File: src/rtl/output_sched_pkg.sv
// Shared types and defaults for the per-output-port frame scheduler.
package output_sched_pkg;

   localparam int unsigned PORT_NUB_TOTAL = 4;
   localparam int unsigned WIDTH_DATA_DEF = 64;
   localparam int unsigned WIDTH_ADDR_DEF = 10;
   localparam int unsigned WIDTH_LEN_DEF  = 6;

   typedef enum logic [1:0] {
      ST_IDLE,
      ST_DESC,
      ST_READ,
      ST_DRAIN
   } sched_state_t;

   typedef logic [1:0] skid_cnt_t;

   // Skid slots that will be occupied once everything in flight lands,
   // crediting a word leaving this cycle so back-to-back reads keep flowing.
   function automatic logic [2:0] skid_occupancy(input skid_cnt_t count,
                                                 input logic      inflight,
                                                 input logic      pop);
      return 3'(count) + 3'(inflight) - 3'(pop);
   endfunction

endpackage

File: src/rtl/output_sched_out_skid.sv
// 2-entry FIFO that absorbs the 1-cycle cache read latency against data_ready.
module out_skid
   import output_sched_pkg::*;
#(
   parameter int unsigned WIDTH = 66
) (
   input  logic             clk,
   input  logic             rst_n,
   input  logic             i_push,
   input  logic [WIDTH-1:0] i_data,
   input  logic             i_pop,
   output logic             o_valid,
   output logic [WIDTH-1:0] o_data,
   output skid_cnt_t        o_count
);

   logic [WIDTH-1:0] r_mem [2];
   logic             r_wr_ptr;
   logic             r_rd_ptr;
   skid_cnt_t        r_count;
   logic             w_pop;

   assign w_pop   = i_pop & (r_count != '0);
   assign o_valid = (r_count != '0);
   assign o_data  = r_mem[r_rd_ptr];
   assign o_count = r_count;

   // Storage, pointers and occupancy count.
   always_ff @(posedge clk or negedge rst_n) begin
      if (!rst_n) begin
         r_mem[0] <= '0;
         r_mem[1] <= '0;
         r_wr_ptr <= 1'b0;
         r_rd_ptr <= 1'b0;
         r_count  <= '0;
      end else begin
         if (i_push) begin
            r_mem[r_wr_ptr] <= i_data;
            r_wr_ptr        <= ~r_wr_ptr;
         end
         if (w_pop) begin
            r_rd_ptr <= ~r_rd_ptr;
         end
         r_count <= r_count + skid_cnt_t'(i_push) - skid_cnt_t'(w_pop);
      end
   end

endmodule

File: src/rtl/output_sched.sv
// Per-output-port frame scheduler: grant -> descriptor -> cache reads -> stream -> free.
module output_sched
   import output_sched_pkg::*;
#(
   parameter  int unsigned NUB        = 0,
   parameter  int unsigned PORT_NUB   = PORT_NUB_TOTAL,
   parameter  int unsigned WIDTH_DATA = WIDTH_DATA_DEF,
   parameter  int unsigned WIDTH_ADDR = WIDTH_ADDR_DEF,
   parameter  int unsigned WIDTH_LEN  = WIDTH_LEN_DEF,
   localparam int unsigned WIDTH_SEL  = (PORT_NUB > 1) ? $clog2(PORT_NUB) : 1
) (
   input  logic                  clk,
   input  logic                  rst_n,
   input  logic [WIDTH_SEL-1:0]  grant_port,
   input  logic                  grant_valid,
   output logic                  wrr_en,
   output logic [PORT_NUB-1:0]   desc_rd,
   input  logic                  desc_valid,
   input  logic [WIDTH_ADDR-1:0] desc_addr,
   input  logic [WIDTH_LEN-1:0]  desc_len,
   output logic                  cache_rd_en,
   output logic [WIDTH_ADDR-1:0] cache_rd_addr,
   input  logic [WIDTH_DATA-1:0] cache_rd_data,
   output logic [WIDTH_DATA-1:0] data_out,
   output logic                  data_valid,
   output logic                  data_sop,
   output logic                  data_eop,
   input  logic                  data_ready,
   output logic                  free_valid,
   output logic [WIDTH_ADDR-1:0] free_addr,
   output logic [WIDTH_LEN-1:0]  free_len
);

   sched_state_t          r_state;
   sched_state_t          w_state_nxt;
   logic [WIDTH_ADDR-1:0] r_addr;
   logic [WIDTH_ADDR-1:0] r_start;
   logic [WIDTH_LEN-1:0]  r_len;
   logic [WIDTH_LEN-1:0]  r_issued;
   logic [WIDTH_LEN-1:0]  w_issued_inc;
   logic                  r_inflight;
   logic                  r_inf_sop;
   logic                  r_inf_eop;
   logic                  r_free_valid;
   logic [WIDTH_ADDR-1:0] r_free_addr;
   logic [WIDTH_LEN-1:0]  r_free_len;
   logic                  w_pop;
   logic                  w_sk_valid;
   logic [WIDTH_DATA+1:0] w_sk_word;
   skid_cnt_t             w_sk_count;
   logic [2:0]            w_occ;
   logic                  w_self_grant;

   assign w_issued_inc  = r_issued + WIDTH_LEN'(1);
   assign w_pop         = w_sk_valid & data_ready;
   assign w_occ         = skid_occupancy(w_sk_count, r_inflight, w_pop);
   // The arbiter never grants our own port; treat one as noise rather than pop a queue.
   assign w_self_grant  = (grant_port == WIDTH_SEL'(NUB));

   assign cache_rd_addr = r_addr;
   assign data_valid    = w_sk_valid;
   assign data_sop      = w_sk_word[WIDTH_DATA+1];
   assign data_eop      = w_sk_word[WIDTH_DATA];
   assign data_out      = w_sk_word[WIDTH_DATA-1:0];
   assign free_valid    = r_free_valid;
   assign free_addr     = r_free_addr;
   assign free_len      = r_free_len;

   // State register.
   always_ff @(posedge clk or negedge rst_n) begin
      if (!rst_n) begin
         r_state <= ST_IDLE;
      end else begin
         r_state <= w_state_nxt;
      end
   end

   // Next-state and strobe outputs.
   always_comb begin
      w_state_nxt = r_state;
      wrr_en      = 1'b0;
      desc_rd     = '0;
      cache_rd_en = 1'b0;
      case (r_state)
         ST_IDLE: begin
            // r_free_valid high means the previous frame is releasing this cycle.
            if (grant_valid && !r_free_valid && !w_self_grant) begin
               wrr_en              = 1'b1;
               desc_rd[grant_port] = 1'b1;
               w_state_nxt         = ST_DESC;
            end
         end
         ST_DESC: begin
            if (desc_valid) begin
               w_state_nxt = (desc_len == '0) ? ST_IDLE : ST_READ;
            end
         end
         ST_READ: begin
            if (w_occ < 3'd2) begin
               cache_rd_en = 1'b1;
               if (w_issued_inc == r_len) begin
                  w_state_nxt = ST_DRAIN;
               end
            end
         end
         ST_DRAIN: begin
            if (w_pop && data_eop) begin
               w_state_nxt = ST_IDLE;
            end
         end
         default: w_state_nxt = ST_IDLE;
      endcase
   end

   // Descriptor latch, read address/count, in-flight tag and free-return register.
   always_ff @(posedge clk or negedge rst_n) begin
      if (!rst_n) begin
         r_addr       <= '0;
         r_start      <= '0;
         r_len        <= '0;
         r_issued     <= '0;
         r_inflight   <= 1'b0;
         r_inf_sop    <= 1'b0;
         r_inf_eop    <= 1'b0;
         r_free_valid <= 1'b0;
         r_free_addr  <= '0;
         r_free_len   <= '0;
      end else begin
         r_free_valid <= 1'b0;
         r_inflight   <= cache_rd_en;
         r_inf_sop    <= (r_issued == '0);
         r_inf_eop    <= (w_issued_inc == r_len);
         if (r_state == ST_DESC && desc_valid) begin
            r_addr   <= desc_addr;
            r_start  <= desc_addr;
            r_len    <= desc_len;
            r_issued <= '0;
         end
         if (cache_rd_en) begin
            r_addr   <= r_addr + WIDTH_ADDR'(1);
            r_issued <= w_issued_inc;
         end
         if (r_state == ST_DRAIN && w_pop && data_eop) begin
            r_free_valid <= 1'b1;
            r_free_addr  <= r_start;
            r_free_len   <= r_len;
         end
      end
   end

   out_skid #(
      .WIDTH(WIDTH_DATA + 2)
   ) u_skid (
      .clk     (clk),
      .rst_n   (rst_n),
      .i_push  (r_inflight),
      .i_data  ({r_inf_sop, r_inf_eop, cache_rd_data}),
      .i_pop   (w_pop),
      .o_valid (w_sk_valid),
      .o_data  (w_sk_word),
      .o_count (w_sk_count)
   );

endmodule

File: config.mk
export PLATFORM = asap7
export DESIGN_NAME = output_sched
export DESIGN_NICKNAME = d
export VERILOG_FILES = /design/src/rtl/output_sched_pkg.sv /design/src/rtl/output_sched_out_skid.sv /design/src/rtl/output_sched.sv
export SDC_FILE = /design/constraint.sdc
export NUM_CORES = 1
export LEC_CHECK = 0
export ABC_CLOCK_PERIOD_IN_PS = 270
export BUFFER_PORTS_ARGS = -buffer_cell BUFx4_ASAP7_75t_R
export CORE_MARGIN = 1
export CORE_UTILIZATION = 45
export CORNER = BC
export CTS_CLUSTER_SIZE = 10
export DETAILED_ROUTE_END_ITERATION = 8
export PLACE_DENSITY = 0.73
export SLEW_MARGIN = 20
export SYNTH_ARGS = -nofsm -noshare
export SYNTH_HDL_FRONTEND = slang
export SYNTH_HIERARCHICAL = 1
export SYNTH_MINIMUM_KEEP_SIZE = 0
export SYNTH_SLANG_ARGS = --single-unit
export TNS_END_PERCENT = 10
File: constraint.sdc
# times in ps, capacitances in fF
create_clock -name clk -period 270 [get_ports clk]
set_input_delay 27 -clock clk [delete_from_list [all_inputs] [get_ports clk]]
set_output_delay 27 -clock clk [all_outputs]
set_load 5 [all_outputs]
Word level (Yosys, flattened, before mapping)
Index checks and enable logic that the tools add are counted.
Word-level totals
  memories: 0
  flip-flop bits (word level): 190
  ROM bits: 0
  logic and storage cells: 86
  latch bits: 0
  input bits: 87
  RAM bits: 0
Cells by class
  multiplexer cells: 26
  eq/ne operators: 9
  add/sub/neg operators: 6
  $lt $le $gt $ge: 6
  $mul: 0
  reduce and logical (&&, ||, !) cells: 17
  shift operators: 0
  bitwise gates (word level): 6
  div/mod/pow operators: 0
Operator list (count)
  $mux 66: 4
  $bwmux 132: 1
  $demux 66 s1: 1
  $mux 10: 2
  $logic_not 6->1: 2
  $mux 2: 6
  $mux 6: 2
  $add 10x1->10 const B: 1
  $ne 2x2->1 const B: 5
  $logic_and 1x1->1: 8
  $mux 4: 2
  $pmux 2 s4: 1
  $add 6x1->6 const B: 1
  $eq 6x6->1: 1
  $mux 1: 6
  $reduce_and 5->1: 1
  $eq 2x2->1 const B: 2
  $ge 2x2->1 const B: 2
  $logic_not 2->1: 2
  $not 1->2: 2
  $reduce_bool 2->1: 2
  $add 2x1->3: 1
  $lt 2x3->1 const B: 1
  $lt 3x2->1 const B: 1
  10 further kinds: 13

Logic depth before layout (Yosys ltp)
Gate-level depths: netlist of the first run.
  word-level depth: 7
  mapped depth: 10
  depth with buffers taken out: 7

Cells and area by module
Netlist of the first run, hierarchy kept.
By module, submodules not included
  out_skid: area each 98.648 µm², instances 1, cells each 670
  output_sched: area each 43.171 µm², instances 1, cells each 300

Worst setup path after synthesis of the first run
Ideal clock, no wire load.
  path type: register to register
  start: register u_skid.r_rd_ptr
  end: register r_free_addr[0], in the netlist free_addr[0]
  stages on the path, launching flop included: 11
  library setup time: 14.7 ps
  slack: 9.0 ps
  period minus slack after synthesis: 261.0 ps
  arrival: 246.3 ps
  data required time: 255.3 ps
  cell sequence: DFFASRHQNx1 -> BUFx2 -> BUFx3 -> BUFx2 -> OA21x2 -> AND3x1 -> NAND2x1 -> INVx1 -> BUFx2 -> BUFx2 -> OA21x2
Between the ends
  longest elaborated chain between the ends: 5
RTL lines
  start, declared: line output_sched_out_skid.sv:19  | logic r_rd_ptr;
  start signal, assigned: line output_sched_out_skid.sv:42  | r_rd_ptr <= ~r_rd_ptr;
  $not 1->2 (implied by the code): line output_sched_out_skid.sv:25  | assign o_data = r_mem[r_rd_ptr];
  $mux 66 (implied by the code) (3 in series): line output_sched_out_skid.sv:25
  net data_eop: line output_sched.sv:27  | output logic data_eop,
  $logic_and 1x1->1: line output_sched.sv:143  | if (r_state == ST_DRAIN && w_pop && data_eop) begin
  end signal, assigned: line output_sched.sv:145  | r_free_addr <= r_start;
  end, declared: line output_sched.sv:45  | logic [WIDTH_ADDR-1:0] r_free_addr;
The timed path passes the listed nets, and every way through them passes these cells. The select of a mux whose other input is x is not followed.
A chain may end at the register's enable or synchronous reset.

Final worst setup path of the first run
  start: register u_skid.r_count[1], in the netlist u_skid/o_count[1]
  end: output cache_rd_en
Between the ends
  longest elaborated chain between the ends: 6
  elaborated cells on any way between the ends: 7
  those cells by class: add/sub (2); order compare (1); mux (2); bitwise (1); reduce/logical (1)
RTL lines
  start, declared: line output_sched_out_skid.sv:20  | skid_cnt_t r_count;
  start signal, assigned: line output_sched_out_skid.sv:44  | r_count <= r_count + skid_cnt_t'(i_push) - skid_cnt_t'(w_pop);
  parallel branches: the longest is 2 deep, another holds $add 2x1->3
  $sub 3x1->3 (*): line output_sched_pkg.sv:23  | return 3'(count) + 3'(inflight) - 3'(pop);
  $lt 3x2->1 (*): line output_sched.sv:99  | if (w_occ < 3'd2) begin
  $mux 1 (*): line output_sched.sv:99
  $mux 1 (*): line output_sched.sv:84  | case (r_state)
  end, declared: line output_sched.sv:21  | output logic cache_rd_en,
Mark *: on every way between the ends.

==> results of run 1 <==
[cells by family after synthesis]
logic type | Yosys count | synth area share [%]
flops | 190 | 50.79
compound gates | 280 | 20.54
buf+inv | 195 | 8.975
other cells | 3 | 0.09253
simple gates | 290 | 18.23
xor+xnor | 12 | 1.378
[cell usage in the layout, fill, tap and decap left out, types with 3 or more instances in the layout]
master and count:
OR4x1 3, AO32x1 4, OA21x2 89, BUFx6f 11, BUFx12 3, BUFx2 204, DFFASRHQNx1 190, INVx4 3
AO21x1 95, XNOR2x2 8, BUFx3 16, OA211x2 10, NOR2x1 89, INVx5 3, BUFx4 187, TIEHIx1 190
AOI211x1 6, AOI221x1 4, AND3x1 76, NAND2x1 90, AND2x2 11, AND4x1 7, INVx2 4, AOI21x1 6
INVx1 121, BUFx10 16, AO21x2 56, OR3x1 4
[timing repair]
item	CTS	global route
hold buffers	165	37
setup buffers	5	2
hold endpoints to repair	183	39
pin swaps	2	0
cloned	0	4
resized for setup	3	12
setup endpoints to repair	56	34
[cell type report]
| class | count | area [um^2] | area share, % |
|---|---|---|---|
| clock buffer | 23 | 4.330 | 2.280 |
| clock inverter | 9 | 1.312 | 0.6910 |
| inverter | 126 | 5.599 | 2.948 |
| multi-input combinational | 582 | 56.93 | 29.98 |
| sequential | 190 | 72.03 | 37.93 |
| tap | 130 | 3.791 | 1.996 |
| tie | 191 | 8.354 | 4.399 |
| timing repair buffer | 420 | 37.56 | 19.78 |
[routing by layer]
layer | track usage (%) | vias up | wire length [um]
M2 | 21.88 | 5908 | 1114
M3 | 19.96 | 762 | 1599
M5 | 2.392 | 0 | 112
M4 | 3.023 | 126 | 362
M6 | 0 | 0 | 0
M7 | 0 | - | 0
M1 | - | 4077 | -
[tightest hold or removal path: stages]
cell and delay [ps]:
BUFx2 10, BUFx4 18, AND3x1 12, AO21x1 13
[final timing paths]
path                                                 to  slack, ps  cells after the start
hold / removal             u_skid/r_mem[34]$_DFFE_PN0P_          2                      4
max in group asynchronous  cache_rd_addr[4]$_DFFE_PN0P_        217                      4
min in group asynchronous  u_skid/r_mem[23]$_DFFE_PN0P_          3                      4
setup reg to reg               free_addr[6]$_DFFE_PN0P_         32                      8
setup / recovery                            cache_rd_en          2                      7
hold reg to reg                  r_start[5]$_DFFE_PN0P_         41                      1
[state kept, by name (all words and copies together), names as in the netlist]
register and count:
free_len 6, u_skid/r_rd_ptr 1, free_addr 10, u_skid/o_count 2, r_start 10, u_skid/r_mem 132
cache_rd_addr 10, r_len 6, r_inflight 1, r_state 2, free_valid 1, r_inf_sop 1
r_inf_eop 1, r_issued 6, u_skid/r_wr_ptr 1
[metrics by stage]
step	hold WS [ps]	power [W]
after floorplan	10.10	0.005134
after global placement	39.05	0.005965
after detailed placement	37.88	0.005990
after CTS	0.1086	0.006958
after global routing	-0.3719	0.007215
final	2.430	0.007004
[where the power goes]
part | internal (W) | switching [W]
combinational | 0.00198 | 0.00204
clock | 0.000466 | 0.000416
sequential | 0.00174 | 0.000363
total | 0.00419 | 0.00282
==> summary.md, run 1 <==
| Metric | Value |
|---|---|
| Outcome | `complete, no violations` |
| FILL cells | `1542` |
| Setup crit start | `u_skid/o_count[1]$_DFF_PN0_` |
| Ant. Diodes | `0` |
| Critical R2R Launch | `u_skid/r_rd_ptr$_DFFE_PN0P_` |
| RSZ-0062 raised after global routing | `yes` |
| I/O pin total | `187` |
| Required time of the worst setup path | `243 ps` |
| Initial drt markers | `281` |
| Total CTS buffers | `17` |
| Crit path capture type | `primary output` |
| Largest net degree at the start of global routing | `67` |
| Critical Path Start Type | `flop` |
| Fmax achieved | `3735 MHz` |
| Vias in the first global route | `10049` |
| Most numerous cell in the Yosys netlist | `DFFASRHQNx1` |
| Crit-path slowest cell | `DFFASRHQNx1` |
| Die Area | `390.1 um^2` |
| Post-route worst setup slack | `2.264 ps` |
| Slew margin rel. | `57.46%` |
| Clock transition at path regs | `17 ps` |
| Initial Utilization | `45.62%` |
| CP max FO | `4` |
| Slew Limit Fails | `0` |
| Ys async rst share | `100.0%` |
| Routed Antenna Nets | `0` |
| Hold_sp | `cache_rd_data[34]` |
| Seq/Total Area, Yosys | `50.79%` |
| RePlAce Congestion | `0.5579` |
| Die Height | `19.75 um` |
| GRT Total Usage | `9.653%` |
| Via density | `6.507` |
| Min-delay worst type | `primary input to flop` |
| Ys Warns | `33` |
| IO Port Bufs | `185` |
| Final Util | `61.09%` |
| Area Overhead vs Synth | `33.91%` |
| Top post-synthesis cells by area | `DFFASRHQNx1, OA21x2, AO21x1, NAND2x1, NOR2x1` |
| Final setup fails | `0` |
| Top delay family on crit path | `buffers and inverters` |
| First-pass GRT wire length | `4.905 mm` |
| Setup TNS | `0 ps` |
| Final Hold Fails | `0` |
| Post-DP HPWL | `2.000 mm` |
| Post-synthesis cell count | `970` |
| Layout cell share with drive strength beyond 1 | `42.05%` |
| Clock Skew | `7.677 ps` |
| Deepest clock path buffer count | `2` |
| CP peak stage delay | `46 ps` |
| Setup WS pre-CTS | `26.40 ps` |
| CP arrival | `241 ps` |
| Max cap viols | `0` |
| Crit path cell chain | `BUFx3, INVx3, OR4x1, OA211x2, NAND2x1, INVx2, BUFx4` |
| Post-Syn Area | `141.8 um^2` |
| Final WL | `3.189 mm` |
| Yosys top cell area share | `50.79%` |
| First-pass iteration count of the detailed router | `4` |
| Tmin final | `267.7 ps` |
| PwrDens | `36880 nW/um^2` |
| P_leak | `94.02 nW` |
| Largest vdd supply drop | `0.008560 V` |
| Clock Tree Root | `BUFx4` |
| Synth Flop Type | `DFFASRHQNx1` |
| Via count | `10873` |
| Post-route insts no fill | `1671` |
| Commonest cells post-synth | `DFFASRHQNx1, INVx1, AO21x1` |
| Placed instance area | `168.2 um^2` |
| CTS tree | `built` |
| Chip Width | `19.75 um` |
| Period utilisation layout | `99.16%` |
| Clock Latency Late Sink | `67 ps` |
| Mapped Avg Cell Area | `0.1462 um^2` |
| CP Buf/Inv Count | `4` |
| Core Region | `310.8 um^2` |
| Nets | `1615` |
| Htree depth | `4` |
| Inst Count DP | `1426` |
| Distinct cells, synth | `43` |
| Global route overflow | `0` |
| Tightest Pin Transition | `136.1 ps` |
| WL/cell | `1.908 um` |
| Site row count | `65` |
| # DRC | `0` |
| Flops & latches, synth | `190` |
| # clock sinks | `190` |
| Final Cell Area | `189.9 um^2` |
| WS Path Type | `flop to primary output` |
| Largest area contributor in the synthesized netlist | `DFFASRHQNx1` |
(Power assumes the default switching activity.)
==> run 2: changes to the inputs <==
ABC_CLOCK_PERIOD_IN_PS = 320   (was 270)
MAX_ROUTING_LAYER = M5   (was default)
clock period = 320 ps   (was 270 ps; I/O delays follow)
==> run 2 against run 1 <==
  * Routed wire length is 5.0% lower
  * Clock power down 20%
  * Total power shrank 17%
  * The flow now finishes with violations (setup timing)
  * Core utilization down 1.6 points
  * Non-clock buffer count fell by 54
  * Combinational power decreased by 18%
  * Design area decreased by 2.5%
  * Largest power group unchanged
  * Global-route usage grew 2.9 points
==> summary.md, run 2 (same netlist as run 1, synthesis figures left out) <==
| Metric | Value |
|---|---|
| Outcome | `finished with violations` |
| Violated checks | `setup timing` |
| GRT Total Usage | `12.54%` |
| Die Area | `390.1 um^2` |
| I/O pin total | `187` |
| P_leak | `90.41 nW` |
| Storage element area | `72.03 um^2` |
| Slew Limit Fails | `0` |
| Area Overhead vs Synth | `30.50%` |
| Chip Width | `19.75 um` |
| Crit-path slowest cell | `DFFASRHQNx1` |
| Final hold slack | `6.328 ps` |
| Fmax achieved | `3059 MHz` |
| First-pass iteration count of the detailed router | `4` |
| Largest net degree at the start of global routing | `86` |
| Initial Utilization | `45.62%` |
| Inst Count DP | `1421` |
| Deepest clock path buffer count | `2` |
| Site row count | `65` |
| Total CTS buffers | `17` |
| IO Port Bufs | `185` |
| Vias in the first global route | `9962` |
| Crit path cell chain | `BUFx10, BUFx12f, NAND2x1, OA21x2, BUFx4` |
| WL/cell | `1.873 um` |
| Post-route insts no fill | `1617` |
| M2 WL | `1.125 mm` |
| Nets | `1561` |
| Clock Tree Root | `BUFx4` |
| WS Path Type | `flop to primary output` |
| CP peak stage delay | `51 ps` |
| # clock sinks | `190` |
| # DRC | `0` |
| Ant. Diodes | `0` |
| Tightest Pin Transition | `179.3 ps` |
| Via count | `10340` |
| Largest vdd supply drop | `0.006999 V` |
| Global route overflow | `0` |
| M4 wire length | `304 um` |
| Slew margin rel. | `43.97%` |
| Final WL | `3.029 mm` |
| Clock transition at path regs | `16 ps` |
| Largest register FFs | `132` |
| Required time of the worst setup path | `288 ps` |
| First-pass GRT wire length | `4.899 mm` |
| Layout cell share with drive strength beyond 1 | `39.74%` |
| Setup TNS | `-59.81 ps` |
| Min-delay worst type | `primary input to flop` |
| M3 WL | `1.489 mm` |
| Post-route worst setup slack | `-6.882 ps` |
| Final setup fails | `14` |
| Reg with most FFs | `u_skid/r_mem` |
| Final Hold Fails | `0` |
| Period utilisation layout | `102.2%` |
| Max cap viols | `0` |
| PwrDens | `31280 nW/um^2` |
| Core Region | `310.8 um^2` |
| Crit path capture type | `primary output` |
| Area of the multi-input gates | `56.93 um^2` |
| CP max FO | `85` |
| Critical Path Start Type | `flop` |
| Htree depth | `4` |
| CTS tree | `built` |
| Tmin final | `326.9 ps` |
| RePlAce Congestion | `0.5847` |
| Tot Pwr | `0.005789 W` |
| Die Height | `19.75 um` |
| Clock Latency Late Sink | `65 ps` |
| Clock Skew | `5.295 ps` |
| Via density | `6.395` |
| Routed Antenna Nets | `0` |
| CP arrival | `295 ps` |
| Most frequent cells in the layout | `DFFASRHQNx1, TIEHIx1, BUFx4` |
| FILL cells | `1584` |
| Post-DP HPWL | `1.931 mm` |
| Initial drt markers | `254` |
[run 2: changes by cell type in the layout (fill, tap and decap cells not counted), sizes merged]
cell	change
INV	+1
BUF	-55
[run 2: metal layers]
metal	track usage [%]	vias up	part of all wire (%)
M3	19.49	634	49
M7	-	-	0
M1	-	3969	-
M2	22.66	5626	37
M4	2.521	111	10
M6	-	0	0
M5	2.434	0	3.6
[run 2: area by class of cell]
class | instances | area share (%)
Clock buffer | 22 | 2.127
Tie cell | 191 | 4.514
Tap cell | 130 | 2.048
Clock inverter | 10 | 0.7484
Timing Repair Buffer | 366 | 17.89
Inverter | 126 | 2.994
Multi-Input combinational cell | 582 | 30.76
Sequential cell | 190 | 38.92
[run 2: power breakdown]
part	total, W	switching [W]	internal [W]
clock	0.000704	0.000348	0.000356
sequential	0.00177	0.000302	0.00147
combinational	0.00331	0.00169	0.00162
total	0.00579	0.00234	0.00345
[run 2: through the flow]
| step | utilization, % | area [um^2] | worst slack, ps |
|---|---|---|---|
| 6_report | 59.54 | 185.1 | -6.882 |
| 5_1_grt | 59.54 | 185.1 | -15.49 |
| 4_1_cts | 59.44 | 184.8 | 1.761 |
| 3_5_place_dp | 53.90 | 167.5 | 64.75 |
| 3_3_place_gp | 53.90 | 167.5 | 67.77 |
| 2_1_floorplan | - | 150.0 | 58.96 |
[run 2: final timing paths]
| path | from | to | slack, ps | depth (start not counted) |
|---|---|---|---|---|
| worst max-delay path | u_skid/r_rd_ptr$_DFFE_PN0P_ | data_out[46] | -7 | 5 |
| worst min-delay path | grant_port[0] | r_state[0]$_DFFE_PN0P_ | 6 | 3 |
| worst max register to register | u_skid/o_count[0]$_DFF_PN0_ | r_issued[4]$_DFFE_PN0P_ | 77 | 6 |
| worst min register to register | r_start[6]$_DFFE_PN0P_ | r_start[6]$_DFFE_PN0P_ | 41 | 1 |
| max in group asynchronous | rst_n | r_len[4]$_DFFE_PN0P_ | 222 | 4 |
| min in group asynchronous | rst_n | u_skid/r_mem[19]$_DFFE_PN0P_ | 11 | 3 |
[run 2: worst max-delay path, delay by kind of cell (launching register included)]
| family | cells | cell delay [ps] |
|---|---|---|
| compound gates | 1 | 17 |
| flops | 1 | 51 |
| simple gates | 1 | 13 |
| buf+inv | 3 | 91 |
[run 2: what timing repair did]
item / 4_1_cts / 5_1_grt
hold buffers: 162 / 0
setup endpoints to repair: 1 / 25
setup buffers: 1 / 1
resized for setup: 0 / 6
hold endpoints to repair: 208 / 0
cloned: 0 / 0
